$ cat src/rtl/pipe_pkg.sv
// Shared encodings for the RV32I pipeline hazard/sequencing controller.
package pipe_pkg;

    localparam logic [1:0] WB_PC4 = 2'b00;
    localparam logic [1:0] WB_ALU = 2'b01;
    localparam logic [1:0] WB_MEM = 2'b10;

    localparam logic [6:0] OPC_LOAD  = 7'b0000011;
    localparam logic [6:0] OPC_STORE = 7'b0100011;

    localparam logic [1:0] FWD_RF = 2'b00;
    localparam logic [1:0] FWD_W  = 2'b01;
    localparam logic [1:0] FWD_M  = 2'b10;

    typedef enum logic [1:0] {
        RUN      = 2'b00,
        MEM_WAIT = 2'b01,
        ERR      = 2'b10
    } ctrl_state_e;

    function automatic logic is_mem_access(input logic [6:0] opc);
        return (opc == OPC_LOAD) || (opc == OPC_STORE);
    endfunction

endpackage

$ cat src/rtl/fwd_unit.sv
// EX-stage operand forwarding select for one source register; M result beats W result.
module fwd_unit
    import pipe_pkg::*;
(
    input  logic [4:0] rs_e,
    input  logic [4:0] rd_m,
    input  logic [4:0] rd_w,
    input  logic       reg_wr_m,
    input  logic       reg_wr_w,
    output logic [1:0] fwd
);

    always_comb begin
        fwd = FWD_RF;
        // x0 is hardwired to zero, so a write to it must never be forwarded
        if (reg_wr_m && (rd_m != 5'd0) && (rd_m == rs_e)) begin
            fwd = FWD_M;
        end else if (reg_wr_w && (rd_w != 5'd0) && (rd_w == rs_e)) begin
            fwd = FWD_W;
        end
    end

endmodule

$ cat src/rtl/pipeline_ctrl.sv
// Hazard/sequencing controller: load-use stalls, branch flushes, forwarding selects and
// multi-cycle data-memory freeze with a timeout trap.
module pipeline_ctrl
    import pipe_pkg::*;
#(
    parameter int unsigned MEM_TIMEOUT = 16,
    parameter int unsigned PERF_W      = 32
) (
    input  logic              clk,
    input  logic              rst,
    input  logic [4:0]        rs1D,
    input  logic [4:0]        rs2D,
    input  logic [4:0]        rs1E,
    input  logic [4:0]        rs2E,
    input  logic [4:0]        rdE,
    input  logic [4:0]        rdM,
    input  logic [4:0]        rdW,
    input  logic              reg_wrE,
    input  logic              reg_wrM,
    input  logic              reg_wrW,
    input  logic [1:0]        wb_selE,
    input  logic [6:0]        instr_opcodeM,
    input  logic              br_takenE,
    input  logic              dmem_ready,
    output logic              stallF,
    output logic              stallD,
    output logic              stallE,
    output logic              stallM,
    output logic              flushD,
    output logic              flushE,
    output logic              flushW,
    output logic [1:0]        fwdAE,
    output logic [1:0]        fwdBE,
    output logic              mem_err,
    output logic [PERF_W-1:0] stall_cnt
);

    localparam int unsigned CntW = $clog2(MEM_TIMEOUT + 1);
    localparam logic [CntW-1:0]   CntOne   = CntW'(1);
    localparam logic [CntW-1:0]   CntMax   = CntW'(MEM_TIMEOUT);
    localparam logic [PERF_W-1:0] StallOne = PERF_W'(1);

    ctrl_state_e       state_q, state_d;
    logic [CntW-1:0]   wait_cnt_q, wait_cnt_d;
    logic [PERF_W-1:0] stall_cnt_q, stall_cnt_d;
    logic              mem_err_q, mem_err_d;

    logic       mem_access;
    logic       load_use;
    logic       frozen;
    logic       stall_any;
    logic [1:0] fwd_a, fwd_b;

    assign mem_access = is_mem_access(instr_opcodeM);
    assign load_use   = (wb_selE == WB_MEM) && reg_wrE && (rdE != 5'd0) &&
                        ((rdE == rs1D) || (rdE == rs2D));

    fwd_unit u_fwd_a (
        .rs_e     (rs1E),
        .rd_m     (rdM),
        .rd_w     (rdW),
        .reg_wr_m (reg_wrM),
        .reg_wr_w (reg_wrW),
        .fwd      (fwd_a)
    );

    fwd_unit u_fwd_b (
        .rs_e     (rs2E),
        .rd_m     (rdM),
        .rd_w     (rdW),
        .reg_wr_m (reg_wrM),
        .reg_wr_w (reg_wrW),
        .fwd      (fwd_b)
    );

    always_ff @(posedge clk or negedge rst) begin
        if (!rst) begin
            state_q     <= RUN;
            wait_cnt_q  <= '0;
            stall_cnt_q <= '0;
            mem_err_q   <= 1'b0;
        end else begin
            state_q     <= state_d;
            wait_cnt_q  <= wait_cnt_d;
            stall_cnt_q <= stall_cnt_d;
            mem_err_q   <= mem_err_d;
        end
    end

    always_comb begin
        state_d    = state_q;
        wait_cnt_d = wait_cnt_q;
        unique case (state_q)
            RUN: begin
                if (mem_access && !dmem_ready) begin
                    state_d    = MEM_WAIT;
                    wait_cnt_d = CntOne;
                end
            end
            MEM_WAIT: begin
                if (dmem_ready) begin
                    state_d    = RUN;
                    wait_cnt_d = '0;
                end else if (wait_cnt_q == CntMax) begin
                    state_d = ERR;
                end else begin
                    wait_cnt_d = wait_cnt_q + CntOne;
                end
            end
            ERR: begin
                state_d = ERR;
            end
            default: begin
                state_d    = RUN;
                wait_cnt_d = '0;
            end
        endcase

        mem_err_d = mem_err_q | (state_d == ERR);

        stall_cnt_d = stall_cnt_q;
        if (stall_any && (stall_cnt_q != '1)) begin
            stall_cnt_d = stall_cnt_q + StallOne;
        end
    end

    // The MEM-stage instruction stays put while frozen, so MEM_WAIT need not re-check the opcode
    assign frozen = (state_q == ERR) ||
                    (!dmem_ready && ((state_q == MEM_WAIT) || ((state_q == RUN) && mem_access)));

    always_comb begin
        stallF = 1'b0;
        stallD = 1'b0;
        stallE = 1'b0;
        stallM = 1'b0;
        flushD = 1'b0;
        flushE = 1'b0;
        flushW = 1'b0;
        fwdAE  = FWD_RF;
        fwdBE  = FWD_RF;
        if (!rst) begin
            flushD = 1'b1;
            flushE = 1'b1;
            flushW = 1'b1;
        end else begin
            fwdAE = fwd_a;
            fwdBE = fwd_b;
            if (frozen) begin
                stallF = 1'b1;
                stallD = 1'b1;
                stallE = 1'b1;
                stallM = 1'b1;
                flushW = 1'b1;
            end else if (br_takenE) begin
                // D holds a wrong-path instruction, so a pending load-use stall is moot
                flushD = 1'b1;
                flushE = 1'b1;
            end else if (load_use) begin
                stallF = 1'b1;
                stallD = 1'b1;
                flushE = 1'b1;
            end
        end
    end

    assign stall_any = stallF | stallD | stallE | stallM;
    assign mem_err   = mem_err_q;
    assign stall_cnt = stall_cnt_q;

endmodule

$ cat config.mk
export PLATFORM = ihp-sg13g2
export DESIGN_NAME = pipeline_ctrl
export DESIGN_NICKNAME = d
export VERILOG_FILES = /design/src/rtl/pipe_pkg.sv /design/src/rtl/fwd_unit.sv /design/src/rtl/pipeline_ctrl.sv
export SDC_FILE = /design/constraint.sdc
export NUM_CORES = 1
export LEC_CHECK = 0
export BUFFER_PORTS_ARGS = -buffer_cell sg13g2_buf_1
export CORE_MARGIN = 18
export CORE_UTILIZATION = 45
export DETAILED_ROUTE_END_ITERATION = 10
export MAX_ROUTING_LAYER = Metal4
export PLACE_DENSITY = 0.84
export SYNTH_ARGS = -nofsm -noshare
export SYNTH_HDL_FRONTEND = slang
export SYNTH_HIERARCHICAL = 1
export SYNTH_SLANG_ARGS = --single-unit
export TNS_END_PERCENT = 20
$ cat constraint.sdc
create_clock -name clk -period 1.7 [get_ports clk]
set_input_delay 0.34 -clock clk [delete_from_list [all_inputs] [get_ports clk]]
set_output_delay 0.34 -clock clk [all_outputs]
set_load 0.03 [all_outputs]
==> results by group, run 1 <==
Layout
  – Ratio of cells with drive above 1 in the final layout: around 7.7%
  – Count of placed standard cells in the final layout, fillers left out: 366
  – # nets final: 419
  – Area added between synthesis and finish: 19.4%
  – Number of diodes: 0
  – Fill count: 514

Clock network
  – Worst-case clock buffer depth: 2
  – Clock tree root driver cell: buf_4
  – Clock tree from TritonCTS: done
  – Number of hold buffers added after cts: 0
  – Number of clock buffers inserted by TritonCTS: 9
  – Post-CTS repair timing setup buffer count: 0
  – Clock sink count: 40
  – Worst skew pair latency: 0.22 ns
  – Clock transition time at the flip-flop clock pins of the worst setup and hold paths: about 0.040 ns
  – CTS HTree Levels: 3
  – Count of instances resized after the clock tree is built: 0

Detailed routing
  – Detailed Route Iter0 Violations: between 200 and 250
  – Post-DR vias/cell: 5.80
  – Number of antenna-violating nets in the routed design: 0
  – Via Count: about 2,100
  – First-pass detailed-route iteration total: 4
  – Total detailed-routing wirelength: 8780 µm
  – DR WL/cell: 24.0 µm
  – Remaining design rule violation count: 0

GRT
  – Wire length of the first global-routing pass: 13,700 µm
  – Via count of the first global-routing pass: 2,164
  – Overall routing resource usage: around a tenth
  – Maximum number of pins on one net before global-route repair: 9
  – Overflow left after global routing: 0
  – Initial antenna violation count: 0

STA
  – Final worst-path setup slack: 0.0965 ns
  – Transition time of the tightest slew-check pin: a little over 0.3 ns
  – Setup TNS Final: 0 ns
  – Count of endpoints failing hold in the final timing report: 0
  – Worst hold-check slack: roughly 0.29 ns
  – Number of max-fanout violations in the final report: 0
  – Fin. max-slew vios: 0
  – Period Utilization, post-route: 94.3%
  – Final worst clock skew: 0.00628 ns
  – Setup violations, final: 0
  – Max transition margin: 87.7%
  – Minimum clock period: 1.60 ns
  – Max frequency: slightly above 600 MHz
  – Unrepaired setup endpoints after global routing: no

Synth
  – Proportion of synthesized chip area in sequential cells: 44.8%
  – Synthesized area: 4370 µm²
  – Library cell occupying the most area in the post-synthesis netlist: dfrbpq_1
  – Cell types with the largest area share after synthesis: dfrbpq_1 (45%), xnor2_1 (10%), xor2_1 (7.6%)
  – Synthesized area per cell: 17.1 µm²
  – Syn. warnings: 5
  – Area share of the largest cell type after synthesis: 44.8%
  – Synthesized instance count: 256
  – Register bit total from synthesis: 40
  – Count of unique library cells instantiated by Yosys: 34
  – Syn_nets: between 300 and 400

Floorplanning
  – Initial cell density of the core: 47.2%
  – Number of top-level pins: 95
  – Die Ht: 135 µm
  – Site row count: 25
  – Number of tapcells: 0
  – Floorplan core area: 9250 µm²
  – Die W: 135 µm
  – Total Die Area: approximately 18,000 µm²

Power
  – Power density over the cells: 399 nW/µm²
  – Share of total power in the clock network: 18.9%
  – Internal power summed over all cells: 1.66 mW
  – Switching fraction of total power: around 20%
  – Comb pwr share: 13.5%
  – Net Switching: 422 µW
  – Part of the power in registers: 67.6%
  – Largest vdd supply drop: approximately 0.0063 V
  – Overall power: 2.08 mW
  – Lkg Pwr: 274 nW

Setup path
  – Required @ worst endpoint: 1.36 ns
  – Register-to-register path setup slack: ~0.19 ns
  – Maximum single-stage delay on the critical path: 0.18 ns
  – Cell family with the largest share of critical-path delay: simple AND/OR/NAND/NOR gates
  – Critical path buffers and inverters: 2
  – Startpoint Class: input port
  – Arrival @ worst endpoint: 1.26 ns
  – Element type at the critical path end: output port
  – Worst Path Class, Setup: input port to output port
  – Crit-path cells: buf_1, xor2_1, nor3_1, a22oi_1, nand3b_1, nand2_1, buf_2
  – Peak fanout along the critical path: 4
  – CP max-delay cell: nand3b_1

Place
  – DP Wirelength: 7410 µm
  – Count of port buffers added during placement: 93
  – Gp weighted congestion: 0.751
  – Number of instances in the placed design: 357
  – Pre-CTS setup slack: -0.00137 ns

Status
  – Status: completed

Hold path
  – Hold crit path type: register to register

Flow run
  – MaxCap Viol Count: 0
[cell usage after synthesis]
cell      count
a21o_1        1
a21oi_1       7
a21oi_2       3
a22oi_1       1
and2_1       11
and3_1        1
and3_2        3
and4_1        7
buf_1         4
buf_2         1
buf_4         1
buf_8         1
dfrbpq_1     40
inv_1         4
mux2_1        5
nand2_1      19
nand2_2       1
nand2b_1      6
nand3_1      24
nand3b_1      2
nand4_1       8
nor2_1       12
nor2b_1       2
nor2b_2       1
nor3_1        8
nor3_2        4
nor4_1        3
nor4_2        2
o21ai_1      13
or2_1         5
or3_1         1
or4_1         2
xnor2_1      30
xor2_1       23
[worst register-to-register path, delay by kind of cell (launching register included)]
kind	cells	stage delay (ns)
buffers and inverters	2	0.23
XOR/XNOR	1	0.08
flip-flops	1	0.24
AND/OR/NAND/NOR	5	0.77
AO/OA/AOI/OAI	1	0.08
[placed cells by master, fill, tap and decap left out, drive strengths merged, types with 5 or more instances in the layout]
cell type  netlist  layout
or2              5       5
and2            11      11
nand3           24      24
nand2           20      20
nor2            12      12
nand4            8       8
o21ai           13      13
nand2b           6       6
xor2            23      23
a21oi           10      10
dfrbpq          40      40
xnor2           30      30
nor4             5       5
and4             7       7
nor3            12      12
buf              7     117
mux2             5       5
[cell families after synthesis]
kind of cell	share of synthesized area, %
AOI/OAI and AO/OA	5.69
buffers and inverters	2.24
DFF	44.8
xor gates and xnor gates	17.6
and+or+nand+nor	27.6
muxes	2.08
[per-stage QoR]
| step | area, µm² | utilization (%) |
|---|---|---|
| 3_5_place_dp | 5080 | 54.9 |
| 4_1_cts | 5210 | 56.4 |
| 5_1_grt | 5220 | 56.4 |
| 3_3_place_gp | 5080 | 54.9 |
| 6_report | 5220 | 56.4 |
| 2_1_floorplan | 4370 | - |
[metal layers]
layer	routed length (µm)	vias up	track usage, %
Metal1	-	1142	-
Metal2	4980	943	18.2
Metal3	3580	37	9.88
Metal4	226	0	0.0523
Metal5	0	-	-
[state kept, by name, summed over array words and instances (netlist names)]
signal	flops
stall_cnt	32
wait_cnt_q	5
state_q	2
mem_err	1
[layout make-up]
class | instances | area (µm²) | share of cell area [%]
repair buffers | 108 | 793 | 15.2
inverters | 4 | 21.8 | 0.417
clock buffers | 9 | 131 | 2.50
flip-flops and latches | 40 | 1960 | 37.6
multi-input cells | 205 | 2310 | 44.3
[power by group through the flow]
stage          combinational [mW]  sequential (mW)  clock [mW]
6_report                    0.280             1.41       0.394
5_1_grt                     0.305             1.41       0.438
4_1_cts                     0.283             1.41       0.399
3_5_place_dp                0.282             1.42           0
3_3_place_gp                0.274             1.42           0
2_1_floorplan               0.118             1.47           0
[worst paths after layout]
kind                          startpoint             to  cells past startpoint
max                               rdE[3]         stallF                      7
min                        stall_cnt[12]  stall_cnt[12]                      1
max reg2reg                 stall_cnt[0]   stall_cnt[1]                      9
min reg2reg                stall_cnt[12]  stall_cnt[12]                      1
max in group asynchronous            rst   stall_cnt[7]                      5
min in group asynchronous            rst  stall_cnt[30]                      3
Power figures use the tool's default switching activity.
==> run 2, diff against run 1 <==
Clock period 1.7 ns to 1.6 ns, I/O delays scaled along.
==> run 2 against run 1 <==
Die area is the same. Sequential power grew 6%. Design area grew 0.56%. Largest power group unchanged.
==> results by group, run 2 (synthesis gave the netlist of run 1 again) <==
Detailed routing
  – Detailed Route Iter0 Violations: 194 (was 205)
  – First-pass detailed-route iteration total: 4 (unchanged)
  – Total detailed-routing wirelength: 8910 µm (was 8780 µm)
  – Via Count: 2,115 (was 2,122)
  – Remaining design rule violation count: 0 (unchanged)
  – Post-DR vias/cell: 5.72 (was 5.80)
  – DR WL/cell: 24.1 µm (was 24.0 µm)
  – Number of antenna-violating nets in the routed design: 0 (unchanged)

STA
  – Period Utilization, post-route: 94.3%
  – Setup violations, final: 0 (unchanged)
  – Minimum clock period: 1.51 ns
  – Final worst clock skew: 0.00674 ns (was 0.00628 ns)
  – Fin. max-slew vios: 0 (unchanged)
  – Count of endpoints failing hold in the final timing report: 0 (unchanged)
  – Max frequency: 662 MHz
  – Setup TNS Final: 0 ns (unchanged)
  – Number of max-fanout violations in the final report: 0 (unchanged)
  – Unrepaired setup endpoints after global routing: no (unchanged)
  – Max transition margin: 86.7% (was 87.7%)
  – Final worst-path setup slack: 0.0906 ns (was 0.0965 ns)
  – Transition time of the tightest slew-check pin: 0.335 ns (was 0.309 ns)

Clock network
  – Number of hold buffers added after cts: 0 (unchanged)
  – Clock tree root driver cell: buf_4 (unchanged)
  – Clock sink count: 40 (unchanged)
  – Worst-case clock buffer depth: 2 (unchanged)
  – Worst skew pair latency: 0.22 ns (about the same)
  – Clock transition time at the flip-flop clock pins of the worst setup and hold paths: 0.04 ns (about the same)
  – Number of clock buffers inserted by TritonCTS: 9 (unchanged)
  – CTS HTree Levels: 3 (unchanged)
  – Clock tree from TritonCTS: done (unchanged)

Setup path
  – Required @ worst endpoint: 1.28 ns (was 1.36 ns)
  – Maximum single-stage delay on the critical path: 0.18 ns (about the same)
  – Element type at the critical path end: output port (unchanged)
  – Peak fanout along the critical path: 4 (unchanged)
  – Startpoint Class: input port (unchanged)
  – Arrival @ worst endpoint: 1.19 ns (was 1.26 ns)
  – Worst Path Class, Setup: input port to output port (unchanged)
  – Crit-path cells: buf_1, xor2_1, nor3_1, a22oi_1, nand3b_1, nand2_2, buf_1 (was buf_1, xor2_1, nor3_1, a22oi_1, nand3b_1, nand2_1, buf_2)
  – Most frequent cell on the critical path: buf_1
  – CP max-delay cell: nand3b_1 (unchanged)

Layout
  – Area of combinational cells with multiple inputs: 2320 µm² (was 2310 µm²)
  – Ratio of cells with drive above 1 in the final layout: 7.30% (was 7.65%)
  – Most frequent standard cell in the layout excluding fill and tap cells: buf_1 (unchanged)
  – Fill count: 512 (was 514)
  – Number of diodes: 0 (unchanged)
  – Area added between synthesis and finish: 20.0% (was 19.4%)
  – FF+latch area: 1960 µm² (unchanged)
  – # nets final: 423 (was 419)
  – Max reg flops: 32 (unchanged)
  – Highest-count cells in the layout ignoring fill and taps: buf_1 (109), dfrbpq_1 (40), xnor2_1 (30) (was buf_1 (103), dfrbpq_1 (40), xnor2_1 (30))

Power
  – Net Switching: 441 µW (was 422 µW)
  – Lkg Pwr: 273 nW (was 274 nW)
  – Comb pwr share: 13.6% (was 13.5%)
  – Part of the power in registers: 67.8% (was 67.6%)
  – Share of total power in the clock network: 18.5% (was 18.9%)
  – Largest vdd supply drop: 0.00461 V (was 0.00626 V)
  – Switching fraction of total power: 20.0% (was 20.3%)
  – Overall power: 2.20 mW (was 2.08 mW)
  – Power density over the cells: 420 nW/µm² (was 399 nW/µm²)
  – Internal power summed over all cells: 1.76 mW (was 1.66 mW)

Place
  – Count of port buffers added during placement: 93 (unchanged)
  – DP Wirelength: 7570 µm (was 7410 µm)
  – Pre-CTS setup slack: -0.0245 ns (was -0.00137 ns)
  – Gp weighted congestion: 0.738 (was 0.751)

GRT
  – Busiest layer in global routing: Metal2 (unchanged)
  – Metal3 capacity usage during global routing: 9.62% (was 9.88%)
  – Routing usage on Metal4: 0.0784% (was 0.0523%)
  – Maximum number of pins on one net before global-route repair: 9 (unchanged)
  – Wire length of the first global-routing pass: 13,900 µm (was 13,700 µm)
  – Overall routing resource usage: 9.53% (was 9.42%)
  – Global-route track usage on Metal2: 18.8% (was 18.2%)
  – Overflow left after global routing: 0 (unchanged)
  – Initial antenna violation count: 0 (unchanged)
  – Via count of the first global-routing pass: 2,186 (was 2,164)

Flow run
  – MaxCap Viol Count: 0 (unchanged)

Floorplanning
  – Number of tapcells: 0 (unchanged)
  – Total Die Area: 18,100 µm² (unchanged)
  – Floorplan core area: 9250 µm² (unchanged)
  – Die Ht: 135 µm (unchanged)
  – Site row count: 25 (unchanged)
  – Die W: 135 µm (unchanged)
  – Number of top-level pins: 95 (unchanged)
  – Initial cell density of the core: 47.2% (unchanged)

Hold path
  – Hold crit path type: register to register (unchanged)

Status
  – Status: completed (unchanged)
run 2: cell types whose count changed in the layout (fill, tap and decap cells not counted), sizes merged:
cell | previous run | this run
buf | 117 | 121
run 2: worst max-delay path, delay by kind of cell:
family,cells,cell delay [ns]
buffers and inverters,2,0.25
AND/OR/NAND/NOR,3,0.39
AO/OA/AOI/OAI,1,0.10
XOR/XNOR,1,0.12
run 2: final timing paths:
check | start | endpoint | slack, ns | cells after the start
max | rdE[4] | stallD | 0.09 | 7
min | stall_cnt[3] | stall_cnt[3] | 0.29 | 1
max reg2reg | stall_cnt[10] | stall_cnt[1] | 0.13 | 9
min reg2reg | stall_cnt[3] | stall_cnt[3] | 0.29 | 1
max in group asynchronous | rst | stall_cnt[2] | 0.50 | 5
min in group asynchronous | rst | stall_cnt[26] | 0.63 | 3
run 2: per-layer routing:
layer | part of all wire, % | vias up | routed length, µm
Metal2 | 58 | 920 | 5150
Metal1 | - | 1150 | -
Metal4 | 2.6 | 0 | 231
Metal5 | 0 | - | 0
Metal3 | 40 | 45 | 3530
run 2: power by group through the flow:
stage / registers [mW] / clock network, mW / logic (mW)
final: 1.50 / 0.408 / 0.301
after detailed placement: 1.51 / 0 / 0.303
after global placement: 1.51 / 0 / 0.293
after floorplan: 1.56 / 0 / 0.126
after CTS: 1.50 / 0.420 / 0.304
after global routing: 1.50 / 0.456 / 0.327
run 2: layout make-up:
type	count	share of cell area [%]
Timing Repair Buffer	112	15.6
Inverter	4	0.415
Clock buffer	9	2.49
Multi-Input combinational cell	205	44.2
Sequential cell	40	37.3
run 2: per-stage QoR:
stage | hold slack (ns) | cell area (µm²) | utilization, % | std cells
after floorplan | 0.272 | 4370 | - | 256
after global placement | 0.280 | 5100 | 55.1 | 359
after detailed placement | 0.281 | 5100 | 55.1 | 359
after CTS | 0.293 | 5230 | 56.5 | 368
after global routing | 0.303 | 5250 | 56.7 | 370
final | 0.289 | 5250 | 56.7 | 370
run 2: what timing repair did:
item,4_1_cts,5_1_grt
setup buffers,0,2
setup endpoints to repair,0,2
resized for setup,0,2
==> run 3, diff against run 2 <==
Settings changed: CORE_UTILIZATION 45 to 50, PLACE_DENSITY 0.84 to 0.91.
==> run 3 against run 2 <==
Total power is 0.26% higher. Clock skew is 0.0025 ns higher. Global-route usage is 0.94 points higher. Combinational power hardly changed. Largest power group unchanged. Highest routed layer unchanged.
==> results by group, run 3 (synthesis gave the netlist of run 1 again) <==
Status
  – Status: completed (unchanged)

Place
  – Instance area at placement: 5080 µm² (was 5100 µm²)
  – Gp weighted congestion: 0.753 (was 0.738)
  – DP Wirelength: 7610 µm (was 7570 µm)
  – Pre-CTS setup slack: -0.0878 ns (was -0.0245 ns)
  – Count of port buffers added during placement: 93 (unchanged)

Layout
  – # nets final: 420 (was 423)
  – Area added between synthesis and finish: 20.0% (unchanged)
  – Max reg flops: 32 (unchanged)
  – Number of diodes: 0 (unchanged)
  – Ratio of cells with drive above 1 in the final layout: 8.17% (was 7.30%)
  – Most frequent standard cell in the layout excluding fill and tap cells: buf_1 (unchanged)
  – Summed area of non-filler cells in the final layout: 5250 µm² (unchanged)
  – Post-route core utilization: 62.1% (was 56.7%)
  – Highest-count cells in the layout ignoring fill and taps: buf_1 (103), dfrbpq_1 (40), xnor2_1 (30) (was buf_1 (109), dfrbpq_1 (40), xnor2_1 (30))
  – Fill count: 441 (was 512)

STA
  – Transition time of the tightest slew-check pin: 0.282 ns (was 0.335 ns)
  – Worst hold-check slack: 0.292 ns (was 0.289 ns)
  – Fin. max-slew vios: 0 (unchanged)
  – Number of max-fanout violations in the final report: 0 (unchanged)
  – Setup violations, final: 0 (unchanged)
  – Minimum clock period: 1.52 ns (was 1.51 ns)
  – Final worst clock skew: 0.00927 ns (was 0.00674 ns)
  – Final worst-path setup slack: 0.0774 ns (was 0.0906 ns)
  – Max frequency: 657 MHz (was 662 MHz)
  – Count of endpoints failing hold in the final timing report: 0 (unchanged)
  – Period Utilization, post-route: 95.2% (was 94.3%)
  – Max transition margin: 88.8% (was 86.7%)

Clock network
  – Clock tree from TritonCTS: done (unchanged)
  – Clock sink count: 40 (unchanged)
  – Worst-case clock buffer depth: 2 (unchanged)
  – Clock transition time at the flip-flop clock pins of the worst setup and hold paths: 0.04 ns (about the same)
  – CTS HTree Levels: 3 (unchanged)
  – Number of clock buffers inserted by TritonCTS: 9 (unchanged)
  – Clock tree root driver cell: buf_4 (unchanged)
  – Worst skew pair latency: 0.22 ns (about the same)

Setup path
  – CP max-delay cell: buf_1 (was nand3b_1)
  – Maximum single-stage delay on the critical path: 0.17 ns (was 0.18 ns)
  – Arrival @ worst endpoint: 1.20 ns (was 1.19 ns)
  – Worst Path Class, Setup: input port to output port (unchanged)
  – Peak fanout along the critical path: 3 (was 4)
  – Element type at the critical path end: output port (unchanged)
  – Required @ worst endpoint: 1.28 ns (about the same)
  – Crit-path cells: buf_1, xor2_1, nor3_1, a22oi_1, buf_1, nor2b_1, nor2_1, o21ai_1, buf_1 (was buf_1, xor2_1, nor3_1, a22oi_1, nand3b_1, nand2_2, buf_1)
  – Most frequent cell on the critical path: buf_1 (unchanged)
  – Startpoint Class: input port (unchanged)

Power
  – Largest vdd supply drop: 0.00414 V (was 0.00461 V)
  – Power density over the cells: 421 nW/µm² (was 420 nW/µm²)
  – Comb pwr share: 13.8% (was 13.6%)
  – Net Switching: 445 µW (was 441 µW)
  – Part of the power in registers: 67.6% (was 67.8%)
  – Internal power summed over all cells: 1.77 mW (was 1.76 mW)
  – Lkg Pwr: 224 nW (was 273 nW)
  – Switching fraction of total power: 20.1% (was 20.0%)
  – Share of total power in the clock network: 18.6% (was 18.5%)

GRT
  – Initial antenna violation count: 0 (unchanged)
  – Overall routing resource usage: 10.5% (was 9.53%)
  – Overflow left after global routing: 0 (unchanged)
  – Via count of the first global-routing pass: 2,110 (was 2,186)
  – Maximum number of pins on one net before global-route repair: 9 (unchanged)
  – Wire length of the first global-routing pass: 13,800 µm (was 13,900 µm)

Hold path
  – Hold crit path type: register to register (unchanged)

Floorplanning
  – Floorplan core area: 8450 µm² (was 9250 µm²)
  – Number of tapcells: 0 (unchanged)
  – Total Die Area: 16,800 µm² (was 18,100 µm²)
  – Die W: 129 µm (was 135 µm)
  – Number of top-level pins: 95 (unchanged)
  – Die Ht: 129 µm (was 135 µm)
  – Site row count: 24 (was 25)
  – Initial cell density of the core: 51.7% (was 47.2%)

Detailed routing
  – Total detailed-routing wirelength: 9050 µm (was 8910 µm)
  – Detailed Route Iter0 Violations: 186 (was 194)
  – Metal4 WL post-DR: 181 µm (was 231 µm)
  – Post-DR vias/cell: 5.83 (was 5.72)
  – Metal3 Routed Length: 3650 µm (was 3530 µm)
  – Remaining design rule violation count: 0 (unchanged)
  – Routed length on Metal2: 5220 µm (was 5150 µm)
  – Number of antenna-violating nets in the routed design: 0 (unchanged)
  – First-pass detailed-route iteration total: 4 (unchanged)
  – DR WL/cell: 24.7 µm (was 24.1 µm)
  – Via Count: 2,140 (was 2,115)

Flow run
  – MaxCap Viol Count: 0 (unchanged)
-- run 3: changes by cell type in the layout (fill, tap and decap cells not counted), sizes merged --
cell | previous run | this run
buf | 121 | 118
-- run 3: timing repair --
action                                  in CTS  in global routing
endpoints found under the setup margin       0                  2
endpoints found under the hold margin        0                  0
setup buffers                                0                  2
hold buffers                                 0                  0
resized for setup                            0                  5
-- run 3: layout make-up --
type	instances	area, µm²	share of cell area [%]
repair buffers	109	818	15.6
clock buffers	9	131	2.49
multi-input cells	205	2320	44.2
inverters	4	21.8	0.415
flip-flops and latches	40	1960	37.3
-- run 3: stage by stage --
stage               cells  power (mW)  TNS [ns]
floorplan             256        1.68         0
global placement      356        1.80         0
detailed placement    356        1.81    -0.185
CTS                   365        2.23         0
global route          367        2.30   -0.0228
finish                367        2.21         0
-- run 3: worst max-delay path: cells and delay by family --
| family | cells | cell delay, ns |
|---|---|---|
| xor gates and xnor gates | 1 | 0.12 |
| and+or+nand+nor | 3 | 0.22 |
| AOI/OAI and AO/OA | 2 | 0.20 |
| buffers and inverters | 3 | 0.36 |
-- run 3: final timing paths --
| check | from | to | slack (ns) | cells after the start |
|---|---|---|---|---|
| setup / recovery | rdE[3] | flushE | 0.08 | 9 |
| hold / removal | stall_cnt[25] | stall_cnt[25] | 0.29 | 1 |
| hold reg to reg | stall_cnt[25] | stall_cnt[25] | 0.29 | 1 |
| max in group asynchronous | rst | stall_cnt[28] | 0.63 | 4 |
| setup reg to reg | stall_cnt[11] | stall_cnt[15] | 0.21 | 8 |
| min in group asynchronous | rst | stall_cnt[18] | 0.44 | 2 |
-- run 3: power groups by stage --
| stage | Clock, mW | Combinational (mW) | Sequential (mW) |
|---|---|---|---|
| floorplan | 0 | 0.126 | 1.56 |
| global placement | 0 | 0.292 | 1.51 |
| detailed placement | 0 | 0.302 | 1.51 |
| CTS | 0.427 | 0.304 | 1.50 |
| global route | 0.465 | 0.328 | 1.51 |
| finish | 0.411 | 0.304 | 1.50 |
-- run 3: metal layers --
| metal | vias up | part of all wire [%] | track usage [%] |
|---|---|---|---|
| Metal1 | 1150 | - | - |
| Metal2 | 957 | 58 | 20.8 |
| Metal3 | 33 | 40 | 10.5 |
| Metal4 | 0 | 2.0 | 0 |
| Metal5 | - | 0 | - |
